[src/rtl/noc_pkg.sv]
// Shared NoC types and default widths for the core injection path.
package noc_pkg;

    typedef enum logic [1:0] {
        IDLE  = 2'd0,
        READ  = 2'd1,
        WRITE = 2'd2
    } ci_state_t;

    localparam int FLIT_WIDTH_DEF      = 32;
    localparam int VC_PER_IN_PORTS_DEF = 2;

    // Index width that stays legal for a single-entry range.
    function automatic int idx_width(input int n);
        return (n > 1) ? $clog2(n) : 1;
    endfunction

endpackage

[src/rtl/rr_arbiter.sv]
// Round-robin arbiter: the first asserted request at or above ptr_i (with wrap) wins.
module rr_arbiter
    import noc_pkg::*;
#(
    parameter int N     = 4,
    parameter int IDX_W = idx_width(N)
) (
    input  logic [N-1:0]     req_i,
    input  logic [IDX_W-1:0] ptr_i,
    output logic [N-1:0]     grant_o,
    output logic [IDX_W-1:0] grant_idx_o,
    output logic             any_o
);

    int idx;

    always_comb begin
        grant_o     = '0;
        grant_idx_o = '0;
        any_o       = 1'b0;
        idx         = 0;
        for (int k = 0; k < N; k++) begin
            idx = int'(ptr_i) + k;
            if (idx >= N) begin
                idx = idx - N;
            end
            if (!any_o && req_i[idx]) begin
                any_o        = 1'b1;
                grant_o[idx] = 1'b1;
                grant_idx_o  = IDX_W'(idx);
            end
        end
    end

endmodule

[src/rtl/core_inject_arbiter.sv]
// Shares one core_interface injection port among NUM_REQ requesters and
// sequences its READ (REn) then WRITE (WEn) handshake for each accepted flit.
//
// state | meaning
// IDLE  | arbitrate; pulse req_ready to the winner and latch its flit
// READ  | REn + v_from_core asserted with the latched flit
// WRITE | WEn asserted; router takes the flit next cycle
module core_inject_arbiter
    import noc_pkg::*;
#(
    parameter int FLIT_WIDTH      = FLIT_WIDTH_DEF,
    parameter int NUM_REQ         = 4,
    parameter int VC_PER_IN_PORTS = VC_PER_IN_PORTS_DEF,
    parameter int REQ_W           = $clog2(NUM_REQ),
    parameter int VC_W            = $clog2(VC_PER_IN_PORTS)
) (
    input  logic                          clk,
    input  logic                          reset,
    input  logic [NUM_REQ-1:0]            req_valid,
    input  logic [NUM_REQ*FLIT_WIDTH-1:0] req_flit,
    input  logic [NUM_REQ*VC_W-1:0]       req_vc,
    output logic [NUM_REQ-1:0]            req_ready,
    input  logic [VC_PER_IN_PORTS-1:0]    vc_full,
    output logic                          ci_ren,
    output logic                          ci_wen,
    output logic                          ci_v,
    output logic [FLIT_WIDTH-1:0]         ci_flit,
    output logic [REQ_W-1:0]              grant_id,
    output logic                          busy
);

    ci_state_t             state_q;
    logic [REQ_W-1:0]      rr_ptr_q;
    logic [REQ_W-1:0]      rr_ptr_d;
    logic [REQ_W-1:0]      grant_id_q;
    logic [FLIT_WIDTH-1:0] flit_q;
    logic                  ci_ren_q;
    logic                  ci_wen_q;
    logic                  ci_v_q;

    logic [NUM_REQ-1:0]    eligible;
    logic [VC_W-1:0]       vc_sel;
    logic [NUM_REQ-1:0]    win_oh;
    logic [REQ_W-1:0]      win_idx;
    logic                  win_any;
    logic [FLIT_WIDTH-1:0] win_flit;

    // Out-of-range VC indices never become eligible.
    always_comb begin
        eligible = '0;
        vc_sel   = '0;
        for (int i = 0; i < NUM_REQ; i++) begin
            vc_sel = req_vc[i*VC_W +: VC_W];
            if (req_valid[i] && (int'(vc_sel) < VC_PER_IN_PORTS)) begin
                eligible[i] = ~vc_full[vc_sel];
            end
        end
    end

    rr_arbiter #(
        .N     (NUM_REQ),
        .IDX_W (REQ_W)
    ) u_rr_arbiter (
        .req_i       (eligible),
        .ptr_i       (rr_ptr_q),
        .grant_o     (win_oh),
        .grant_idx_o (win_idx),
        .any_o       (win_any)
    );

    assign win_flit = req_flit[win_idx*FLIT_WIDTH +: FLIT_WIDTH];
    assign rr_ptr_d = (win_idx == REQ_W'(NUM_REQ - 1)) ? '0 : win_idx + REQ_W'(1);

    always_ff @(posedge clk) begin
        if (reset) begin
            state_q    <= IDLE;
            rr_ptr_q   <= '0;
            grant_id_q <= '0;
            flit_q     <= '0;
            ci_ren_q   <= 1'b0;
            ci_wen_q   <= 1'b0;
            ci_v_q     <= 1'b0;
        end else begin
            case (state_q)
                IDLE: begin
                    if (win_any) begin
                        flit_q     <= win_flit;
                        grant_id_q <= win_idx;
                        rr_ptr_q   <= rr_ptr_d;
                        ci_ren_q   <= 1'b1;
                        ci_v_q     <= 1'b1;
                        state_q    <= READ;
                    end
                end
                READ: begin
                    ci_ren_q <= 1'b0;
                    ci_v_q   <= 1'b0;
                    ci_wen_q <= 1'b1;
                    state_q  <= WRITE;
                end
                WRITE: begin
                    ci_wen_q <= 1'b0;
                    state_q  <= IDLE;
                end
                default: begin
                    ci_ren_q <= 1'b0;
                    ci_v_q   <= 1'b0;
                    ci_wen_q <= 1'b0;
                    state_q  <= IDLE;
                end
            endcase
        end
    end

    // The accept pulse is combinational so the requester can retire its flit this cycle.
    assign req_ready = (state_q == IDLE && !reset) ? win_oh : '0;

    assign ci_ren   = ci_ren_q;
    assign ci_wen   = ci_wen_q;
    assign ci_v     = ci_v_q;
    assign ci_flit  = flit_q;
    assign grant_id = grant_id_q;
    assign busy     = (state_q != IDLE);

endmodule

[config.mk]
export PLATFORM = asap7
export DESIGN_NAME = core_inject_arbiter
export DESIGN_NICKNAME = d
export VERILOG_FILES = /design/src/rtl/noc_pkg.sv /design/src/rtl/rr_arbiter.sv /design/src/rtl/core_inject_arbiter.sv
export SDC_FILE = /design/constraint.sdc
export NUM_CORES = 1
export LEC_CHECK = 0
export ABC_AREA = 1
export BUFFER_PORTS_ARGS = -buffer_cell BUFx3_ASAP7_75t_R
export CAP_MARGIN = 20
export CORE_MARGIN = 1
export CORE_UTILIZATION = 35
export CORNER = BC
export CTS_CLUSTER_SIZE = 30
export DETAILED_ROUTE_END_ITERATION = 7
export GPL_TIMING_DRIVEN = 0
export SYNTH_ARGS = -nofsm -noshare
export SYNTH_HDL_FRONTEND = slang
export SYNTH_SLANG_ARGS = --single-unit
[constraint.sdc]
# times in ps, capacitances in fF
create_clock -name clk -period 430 [get_ports clk]
set_clock_uncertainty 15 [all_clocks]
set_input_delay 107.5 -clock clk [delete_from_list [all_inputs] [get_ports clk]]
set_output_delay 107.5 -clock clk [all_outputs]
set_load 1 [all_outputs]
==> results.txt, run 1 <==
The detailed router placed 5280 vias in this run. Worst setup path category: input port to output port. Routability-driven placement finished with a final weighted congestion of 0.583.

The first global-routing pass estimated 2.62 mm of wire. The post-detailed-route wirelength per cell is 2.04 um. The clock tree synthesis step divided the H-tree into 2 levels. For the starting density of the core, the log shows 36.1%. STA classifies the critical path startpoint as an input port. The M2 routing resource usage after global routing is 20.4%. The pin count of the biggest net entering global routing is 12. Global routing consumed, on the M4 layer, 3.47% of the routing resources. The share of the Yosys chip area taken by registers is 18.9%.

When the netlist entered floorplanning its net count stood at 669. The clock passes through at most 2 buffers. For this run, design rule violations remaining after detail routing come to 0. The die footprint was 234 um^2; the worst slew margin relative to its limit was 82.3%.

The critical path goes through BUFx3, INVx2, NAND2x1, BUFx3, NAND3x1, NAND2x1, NOR2x1, NAND2x2, NOR2x1, OAI21x1, BUFx6f, BUFx12f, NAND2x2, NOR2x1, BUFx3. Setup violations remaining at the end of the flow were counted as 0. The initial detailed-routing violation count came out at 64.

For the endpoint arrival time on the critical path, the log shows 301 ps. The critical path starts at req_vc[2]. The clock reaches the later pin of the worst-skew pair after 43 ps. The number of global-route vias before repair was 5294. The count of distinct cell types in the synthesized netlist was 24; the total CTS buffers was 5. The final global-route overflow total was 0; the average cell area after synthesis was 0.117 um^2. M2 is the most crowded layer.

Derived from the worst setup path, the maximum achievable clock frequency is 2.36 GHz. The tools report the length of the first detailed-routing pass in iterations as 2. The share of the clock period used by the worst path is 98.5%, and the chip width is 15.3 um.

The count of nets left with antenna violations once routing finished came out at 0. The die outline height is 15.3 um. Together, buffers and inverters on the worst path number 6. The core region is 171 um^2. The run finished with clean final reports. The final layout contains 875 nets.

The floorplan has 48 rows. For the pin with the worst max-slew slack, the measured transition is 56.6 ps. The count of antenna diodes in the layout was 0. The cell class contributing the biggest share of worst-path delay is simple AND/OR/NAND/NOR gates. The tools report the CTS sink count as 40. Along the worst path, the maximum fanout reaches 10. In the detailed route, the total length drawn on M4 is 186 um.

The minimum period implied by the final worst setup slack came out at 424 ps. The run gives 48.8% as the final standard cell utilization of the core. In this run the most critical hold path is launched from state_q[1]. In the final layout, the share of cells above drive strength 1 is 38.6%.

After detailed routing, the wire length on M2 is 677 um. The largest stage delay on the critical path is 17 ps, and the count of input and output buffers is 179. Global routing used 16.8% of the available M3 tracks. The class of the tightest hold or removal check was flip-flop to flip-flop.

The Yosys warning count is 1, and the number of top-level pins is 182. Total length of routed M3 wires: 747 um. The slowest stage of the critical path is the BUFx3_ASAP7_75t_R cell. The startpoint identified for the worst register-to-register timing path is rr_ptr_q[1]. For the placed wire-length estimate, the log shows 1.37 mm.

The post-synthesis sequential element count works out to 40. In the routed layout, each cell is associated on average with a via count of 6.35. The sum of negative setup slack is 0 ps. Relative to the synthesized area, the layout overhead comes to 35.2%. The library cells used most frequently in the layout, excluding fill and tap cells, are 205 x BUFx3_ASAP7_75t_R, 112 x AOI21x1_ASAP7_75t_R, 75 x NAND2x1_ASAP7_75t_R. After technology mapping, the gate count stands at 529. The total length of routed wires came out at 1.69 mm. After clock tree synthesis, the clock-pin slew on the worst setup and hold paths is 18 ps. For the worst endpoint required time, the log shows 308 ps. The synthesized area was 61.9 um^2; the total routing resource utilization after global routing was 8.87%.

The library cell used most frequently in the layout, excluding fill and tap cells, is BUFx3_ASAP7_75t_R. After filler insertion, the fill cell instance count of the layout stands at 968. The tools report the clock tree root buffer cell as BUFx4_ASAP7_75t_R. Type of element capturing the critical path: an output port. The hold violation total from the final report is 0, and the number of pins exceeding their max-slew limit in the final report is 0. Max-cap violations in this run came to 0. TritonCTS built the clock tree.
==> layout make-up <==
cell class | instances | area, um^2 | share of cell area [%]
Tap cell | 96 | 2.80 | 3.35
Multi-Input combinational cell | 383 | 43.4 | 51.9
Timing Repair Buffer | 199 | 17.5 | 20.9
Buffer | 44 | 4.51 | 5.39
Sequential cell | 40 | 11.7 | 13.9
Clock buffer | 8 | 0.773 | 0.924
Inverter | 62 | 2.97 | 3.56
==> worst reg2reg max path, delay by kind of cell, from the launching register on <==
family                 cells  stage delay [ps]
AO/OA/AOI/OAI              5               57
buffers and inverters      7              128
AND/OR/NAND/NOR            3               42
flip-flops                 1               40
XOR/XNOR                   1               31
==> registers in the layout, indices dropped and copies added (netlist names) <==
| register | count |
|---|---|
| ci_wen | 1 |
| grant_id | 2 |
| state_q | 2 |
| rr_ptr_q | 2 |
| ci_v | 1 |
| ci_flit | 32 |
==> through the flow <==
step | hold slack (ps) | std cells | area, um^2 | setup WS, ps
6_report | 29.0 | 832 | 83.6 | 6.44
2_1_floorplan | 26.6 | 529 | 61.9 | 13.4
5_1_grt | 31.0 | 832 | 83.6 | -0.318
4_1_cts | 28.7 | 826 | 82.9 | 0.719
3_5_place_dp | 28.4 | 804 | 80.3 | -35.7
3_3_place_gp | 27.8 | 804 | 80.3 | -33.2
==> layer usage <==
layer / vias to the layer above / part of all wire, %
M2: 2778 / 40
M4: 83 / 11
M1: 2143 / -
M3: 276 / 44
M5: 0 / 4.8
M7: - / 0
M6: 0 / 0
==> cell usage after synthesis <==
master                count  area share [%]
BUFx4f_ASAP7_75t_R        3            0.57
INVx5_ASAP7_75t_R         1            0.16
BUFx3_ASAP7_75t_R        10             1.4
OA21x2_ASAP7_75t_R        6            0.99
NAND2x2_ASAP7_75t_R       4            0.94
INVx2_ASAP7_75t_R         4            0.38
BUFx12f_ASAP7_75t_R       3             1.3
NOR3x1_ASAP7_75t_R        5             1.3
AO21x1_ASAP7_75t_R       36             5.1
AND2x2_ASAP7_75t_R        2            0.28
BUFx6f_ASAP7_75t_R        3            0.71
AND3x1_ASAP7_75t_R        6            0.85
NAND2x1_ASAP7_75t_R      79              11
XNOR2x1_ASAP7_75t_R       1            0.28
DFFHQNx1_ASAP7_75t_R     40              19
OR2x2_ASAP7_75t_R         1            0.14
BUFx2_ASAP7_75t_R        25             2.9
OAI21x1_ASAP7_75t_R      15             2.8
NOR2x1_ASAP7_75t_R       45             6.4
INVx1_ASAP7_75t_R        56             4.0
AOI21x1_ASAP7_75t_R     112              21
OA211x2_ASAP7_75t_R       2            0.38
INVx3_ASAP7_75t_R         1            0.12
NAND3x1_ASAP7_75t_R      69              18
==> cell families after synthesis <==
group	after synthesis	share of synthesized area [%]
simple gates	211	38.9
compound gates	171	30.4
buf+inv	106	11.5
flops	40	18.9
xor+xnor	1	0.283
==> final timing paths <==
path                            slack, ps      endpoint  cells past startpoint
worst max register to register        108   ci_flit[15]                     16
worst max-delay path                    6  req_ready[2]                     15
worst min-delay path                   29    state_q[1]                      1
worst min register to register         29    state_q[1]                      1
==> what timing repair did <==
item / CTS / global route
gates resized for setup: 14 / 8
gates cloned: 0 / 0
pin swaps: 14 / 14
setup endpoints to repair: 3 / 3
setup buffers: 14 / 6
hold buffers: 0 / 0
Power of run 1 is left out: the tool's default activity adds up to more than one toggle a clock period on the data nets, which glitch-free logic cannot reach.
==> inputs of run 2 (changes only) <==
Settings changed: SYNTH_HIERARCHICAL from default to 1, SYNTH_MINIMUM_KEEP_SIZE from default to 0.
==> results.txt, run 2 <==
The total length of routed wires was 1.51 mm (-11%); the worst-margin pin slew was 60.4 ps (+3.82 ps). The worst register-to-register path ends at ci_flit[20]. The total CTS buffers is 5 (unchanged). The tools report the CTS sink count as 40 (unchanged). The source-to-sink clock delay at the later pin of the worst-skew pair was 42 ps (about the same); the global-route wire length before repair was 2.31 mm (-12%). For the length of the first detailed-routing pass in iterations, the log shows 3 (+1). The final estimated routing congestion in global placement came out at 0.562 (-3.6%).

STA classifies the critical path endpoint as an output port. The buffers plus inverters on the worst setup path was 4 (-2); the remaining antenna violation count was 0 (unchanged). Synthesized netlist net count: 646 (-3.4%). The cell type with the largest total area after synthesis is DFFHQNx1_ASAP7_75t_R. The number of global-route vias before repair was 4801 (-9.3%); the count of distinct cell types in the synthesized netlist was 25 (+4.2%). The clock transition at the registers of the reported paths was 18 ps (about the same); the minimum period implied by the final worst setup slack was 420 ps (-3.24 ps). Fraction of final layout cells sized beyond drive strength 1: 37.6% (-0.98 points).

The total number of vias is 4800 (-9.1%). The run finished with clean final reports. The number of flip-flops under the largest register name works out to 32 (unchanged). The tools report the core area as 158 um^2 (-8.1%). Setup repair after global routing left no endpoint under its margin. The number of instances in the synthesized netlist was 506 (-4.3%). The critical path is of the input port to output port type. Die outline height: 14.8 um (-3.4%). The run gives 2 (unchanged) as the worst-case clock buffer depth. For the starting density of the core, the log shows 36.2% (+0.13 points). Total routing resource utilization after global routing: 8.32% (-0.55 points). Most used standard cell by instance count after synthesis: NOR2x1_ASAP7_75t_R. By count the netlist is led by 96 x NOR2x1_ASAP7_75t_R, 76 x NAND2x1_ASAP7_75t_R, 73 x AOI21x1_ASAP7_75t_R, 73 x OAI21x1_ASAP7_75t_R, 49 x INVx1_ASAP7_75t_R. The tools report the clock tree root buffer cell as BUFx4_ASAP7_75t_R. The library cell used most frequently in the layout, excluding fill and tap cells, is BUFx3_ASAP7_75t_R.

The sequential element share of the synthesized area was 20.4% (+1.6 points); the count of input and output buffers was 181 (+1.1%). The tools report the setup violation total in the final timing report as 0 (unchanged). TritonCTS built the clock tree. Chip width: 14.8 um (-3.4%). The run gives 0 (unchanged) as the count of antenna diodes in the layout. The average vias per placed instance is 6.11 (-3.8%). Initial detailed-routing violation count: 62 (-3.1%). The most used flip-flop cell after synthesis is DFFHQNx1_ASAP7_75t_R. The top fanout value on the critical path was 5 (-5).

The run gives 834 (-4.7%) as the net total in the final layout. The average cell area after synthesis came out at 0.113 um^2 (-3.6%). Hold violation total from the final report: 0 (unchanged). The pin count of the biggest net entering global routing is 13 (+1), and the area share of the leading cell type in the synthesized netlist is 20.4% (-0.68 points). The tools report the worst hold path startpoint as grant_id[1]. The row count is 46 (-4.2%).

The depth of the most critical reg-to-reg path was 15 (-1). Sorting the synthesized cells by area gives the leading types as DFFHQNx1_ASAP7_75t_R 20%, AOI21x1_ASAP7_75t_R 15%, OAI21x1_ASAP7_75t_R 15%. The synthesized area was 57.1 um^2 (-7.8%). Worst endpoint required time: 308 ps (about the same).

The post-detailed-route wirelength per cell was 1.92 um (-5.5%). The largest individual stage delay along the critical path comes from the cell OA211x2_ASAP7_75t_R. The achievable clock frequency is 2.38 GHz (+0.77%), and the post-synthesis sequential element count is 40 (unchanged). Startpoint of the lowest-slack register-to-register path: rr_ptr_q[1]. The top cell types in the final layout, fill and taps aside, are 194 x BUFx3_ASAP7_75t_R, 96 x NOR2x1_ASAP7_75t_R, 76 x NAND2x1_ASAP7_75t_R. The share of synthesized registers carrying an async set or reset was 0% (unchanged); the number of pins exceeding their max-slew limit in the final report was 0 (unchanged). The amount of wire on M4 after detailed routing was 152 um (-18%). The endpoint arrival time on the critical path was 298 ps (-3 ps). The run gives 218 um^2 (-6.8%) as the die footprint. The tools report the total length of routed M3 wires as 684 um (-8.4%). For the number of levels the H-tree was split into, the log shows 2 (unchanged).

The number of setup buffers added after CTS is 0 (-14), and the sum of negative setup slack is 0 ps (unchanged). Number of maximum-capacitance violations: 0 (unchanged). The cell class contributing the biggest share of worst-path delay is simple AND/OR/NAND/NOR gates. The worst slew margin relative to its limit is 81.1% (-1.2 points), and the largest stage delay on the critical path is 31 ps (+14 ps). The tools report the count of hold buffers inserted by post-cts repair as 0 (unchanged). For hold timing, the worst endpoint is grant_id[1].

The placed wire-length estimate is 1.30 mm (-5.0%). The count of instances resized after the clock tree is built was 0 (-14); the share of the clock period used by the worst path was 97.7% (-0.75 points). STA classifies the critical path startpoint as an input port. The tools report the slack of the worst reg-to-reg path as 124 ps (+16 ps).

Relative to the synthesized area, the layout overhead comes to 34.5%. The logs give 182 (unchanged) for the number of top-level pins and 570 um (-16%) for the M2 wire length. The cell count of the worst hold path came out at 1 (unchanged). For the Yosys warning count, the log shows 33 (+32). The signal on the critical path passes through BUFx3, NAND2x1, OA211x2, INVx1, AOI21x1, NAND2x1, NAND2x2, INVx2, NAND3x1, NAND3x1, AND3x1, BUFx3. The worst hold path belongs to the class flip-flop to flip-flop. The run gives 893 (-7.7%) as the count of filler cells inserted in the layout. The final global-route overflow total is 0 (unchanged), and the DRC violation count after routing is 0 (unchanged).
[run 2: changes by cell type after synthesis, moves of 7 or more]
cell | before | now
NOR2x1_ASAP7_75t_R | 45 | 96
NAND3x1_ASAP7_75t_R | 69 | 14
AOI21x1_ASAP7_75t_R | 112 | 73
OAI21x1_ASAP7_75t_R | 15 | 73
BUFx2_ASAP7_75t_R | 25 | 8
AO21x1_ASAP7_75t_R | 36 | 1
INVx1_ASAP7_75t_R | 56 | 49
[run 2: area by class of cell]
cell class,count,area (um^2),area share (%)
Multi-Input combinational cell,376,39.1,51.0
Sequential cell,40,11.7,15.2
Inverter,53,2.41,3.13
Timing Repair Buffer,181,15.8,20.6
Buffer,37,3.85,5.01
Tap cell,92,2.68,3.49
Clock buffer,7,1.18,1.54
[run 2: through the flow]
step,worst slack (ps),util (%),cell area (um^2),hold WS [ps],std cells
after floorplan,47.4,-,57.1,20.1,506
after global placement,10.2,48.0,75.6,21.2,779
after detailed placement,8.63,48.0,75.6,21.5,779
after CTS,8.64,48.7,76.8,21.7,786
after global routing,1.73,48.7,76.8,22.4,786
final,9.68,48.7,76.8,21.3,786
[run 2: kinds of logic after synthesis]
kind of cell / Yosys count / share of synthesized area [%]
buffers and inverters: 90 / 11.0
AOI/OAI and AO/OA: 163 / 33.1
DFF: 40 / 20.4
and+or+nand+nor: 210 / 34.6
xor gates and xnor gates: 3 / 0.843
[run 2: layer usage]
metal / GRT usage [%] / share of wire [%] / vias to the layer above
M1: - / - / 1995
M2: 18.0 / 38 / 2459
M3: 16.7 / 45 / 237
M4: 2.69 / 10 / 107
M5: 3.09 / 6.9 / 2
M6: 0 / 0 / 0
M7: 0 / 0 / -
[run 2: worst max path at each step]
stage | from | to | slack, ps | cells past startpoint
after floorplan | vc_full[0] | req_ready[1] | 47 | 10
after global placement | vc_full[1] | req_ready[2] | 10 | 12
after detailed placement | vc_full[1] | req_ready[3] | 9 | 12
after CTS | vc_full[1] | req_ready[3] | 9 | 12
after global routing | vc_full[1] | req_ready[1] | 2 | 12
final | vc_full[1] | req_ready[3] | 10 | 12
Power of run 2 is left out for the same reason.
==> inputs of run 3 (changes only) <==
Settings changed: GPL_TIMING_DRIVEN 0 to default.
==> results.txt, run 3 (synthesis gave the netlist of run 2 again) <==
The tools report the number of global-route vias before repair as 4720 (-1.7%). The tools report the count of hold buffers inserted by post-cts repair as 0 (unchanged). The clock transition at the registers of the reported paths was 18 ps (about the same). In this run the most critical hold path is launched from grant_id[1]. The total number of vias came out at 4710 (-1.9%). Die footprint: 218 um^2 (unchanged).

The worst slew margin relative to its limit came out at 58.4% (-23 points). The final global-route overflow total was 0 (unchanged). In the layout the commonest cells are 193 x BUFx3_ASAP7_75t_R, 95 x NOR2x1_ASAP7_75t_R, 75 x NAND2x1_ASAP7_75t_R.

The nature of the critical path startpoint was an input port. The total length of routed wires was 1.40 mm (-7.3%); the area added between synthesis and finish was 30.5%. The run gives 0 (unchanged) as the number of setup buffers added after CTS.

Final standard cell utilization of the core: 47.3% (-1.5 points). Setup repair after global routing left no endpoint under its margin. The slack of the worst reg-to-reg path was 91 ps (-33 ps); the initial detailed-routing violation count was 38 (-39%). The tools report the number of levels the H-tree was split into as 2 (unchanged).

M2 wire length: 517 um (-9.3%). The tools report the row count as 46 (unchanged). The critical register-to-register path endpoint is ci_flit[10]. The endpoint arrival time on the critical path was 296 ps (-2 ps); the die outline height was 14.8 um (unchanged).

The type of element capturing the critical path is an output port. The tools report the worst-case clock buffer depth as 2 (unchanged). The run gives 0 (unchanged) as the count of instances resized after the clock tree is built. The post-detailed-route wirelength per cell came out at 1.83 um (-4.9%).

The sum of negative setup slack was 0 ps (unchanged); the CTS sink count was 40 (unchanged). The chip width was 14.8 um (unchanged). The global-route wire length before repair was 2.21 mm (-4.4%). The pin count of the biggest net entering global routing came out at 41 (+28). The min-delay analysis places its worst path in the category flip-flop to flip-flop. The placed wire-length estimate was 1.18 mm (-9.3%). The total CTS buffers is 5 (unchanged).

For the total routing resource utilization after global routing, the log shows 7.87% (-0.46 points). The critical path ends at req_ready[3]. The count of antenna diodes in the layout was 0 (unchanged). The depth of the most critical reg-to-reg path was 13 (-2); the source-to-sink clock delay at the later pin of the worst-skew pair was 42 ps (about the same).

For the setup violation total in the final timing report, the log shows 0 (unchanged). The start point of the critical path is vc_full[1]. The number of flip-flops under the largest register name is 32 (unchanged), and the number of top-level pins is 182 (unchanged). The top fanout value on the critical path was 6 (+1); the remaining antenna violation count was 0 (unchanged). CTS placed an instance of BUFx4_ASAP7_75t_R at the clock tree root. The worst-margin pin slew is 133 ps (+72.8 ps), and the share of the clock period used by the worst path is 97.2% (-0.54 points).

The logs give 308 ps (about the same) for the worst endpoint required time and 0 (unchanged) for the number of maximum-capacitance violations. The count of filler cells inserted in the layout is 853 (-4.5%), and the final estimated routing congestion in global placement is 0.569 (+1.2%). Amount of wire on M4 after detailed routing: 153 um (+0.66%). For the length of the first detailed-routing pass in iterations, the log shows 2 (-1).

The run gives 0 (unchanged) as the number of pins exceeding their max-slew limit in the final report. The core area came out at 158 um^2 (unchanged). The worst setup path category is input port to output port.

The average vias per placed instance is 6.15 (+0.69%), and the minimum period implied by the final worst setup slack is 418 ps (-2.31 ps). The count of input and output buffers was 181 (unchanged); the starting density of the core was 36.2% (unchanged). For the hold violation total from the final report, the log shows 0 (unchanged). Startpoint of the lowest-slack register-to-register path: rr_ptr_q[0].

Fraction of final layout cells sized beyond drive strength 1: 36.4% (-1.3 points). The total length of routed M3 wires came out at 621 um (-9.2%). The DRC violation count after routing was 0 (unchanged); the achievable clock frequency was 2.39 GHz (+0.55%). The run finished with clean final reports. Net total in the final layout: 814 (-2.4%).

TritonCTS built the clock tree. The most common cell after layout, fill and taps aside is BUFx3_ASAP7_75t_R.
-- run 3: cell types whose count changed in the layout (fill, tap and decap cells not counted), sizes merged --
cell / before / now
BUF: 225 / 205
-- run 3: how the worst min path moves through the flow --
| stage | endpoint | slack (ps) | cells after the start |
|---|---|---|---|
| after floorplan | grant_id[1] | 20 | 1 |
| after global placement | grant_id[1] | 21 | 1 |
| after detailed placement | grant_id[1] | 22 | 1 |
| after CTS | grant_id[1] | 22 | 1 |
| after global routing | grant_id[1] | 23 | 1 |
| final | grant_id[1] | 22 | 1 |
-- run 3: layer usage --
metal	share of wire [%]	global-route usage (%)	vias to the layer above
M1	-	-	1955
M2	37	17.0	2388
M3	44	15.6	259
M4	11	2.45	108
M5	7.8	3.21	0
M6	0	0	0
M7	0	0	-
-- run 3: metrics by stage --
stage	instances	cell area, um^2	worst slack (ps)	hold slack, ps
floorplan	506	57.1	47.4	20.1
global placement	759	73.7	15.9	21.1
detailed placement	759	73.7	12.2	21.6
CTS	766	74.5	12.2	21.8
global route	766	74.5	5.12	22.7
finish	766	74.5	12.0	21.7
-- run 3: area by class of cell --
cell class,count,area (um^2),share of cell area (%)
repair buffers,198,17.6,23.6
clock buffers,7,0.816,1.10
well taps,92,2.68,3.60
inverters,53,2.42,3.25
flip-flops and latches,40,11.7,15.7
multi-input cells,376,39.3,52.7
-- run 3: critical path, stage by stage --
cell and delay, ps:
BUFx3_ASAP7_75t_R 14, NAND2x1_ASAP7_75t_R 9, OA211x2_ASAP7_75t_R 21, BUFx3_ASAP7_75t_R 15, NAND2x1_ASAP7_75t_R 8, OAI21x1_ASAP7_75t_R 8, NOR2x1_ASAP7_75t_R 15, AOI21x1_ASAP7_75t_R 33
NAND3x1_ASAP7_75t_R 14, NAND3x1_ASAP7_75t_R 16, AND3x1_ASAP7_75t_R 19, BUFx3_ASAP7_75t_R 13
Power of run 3 is left out for the same reason.
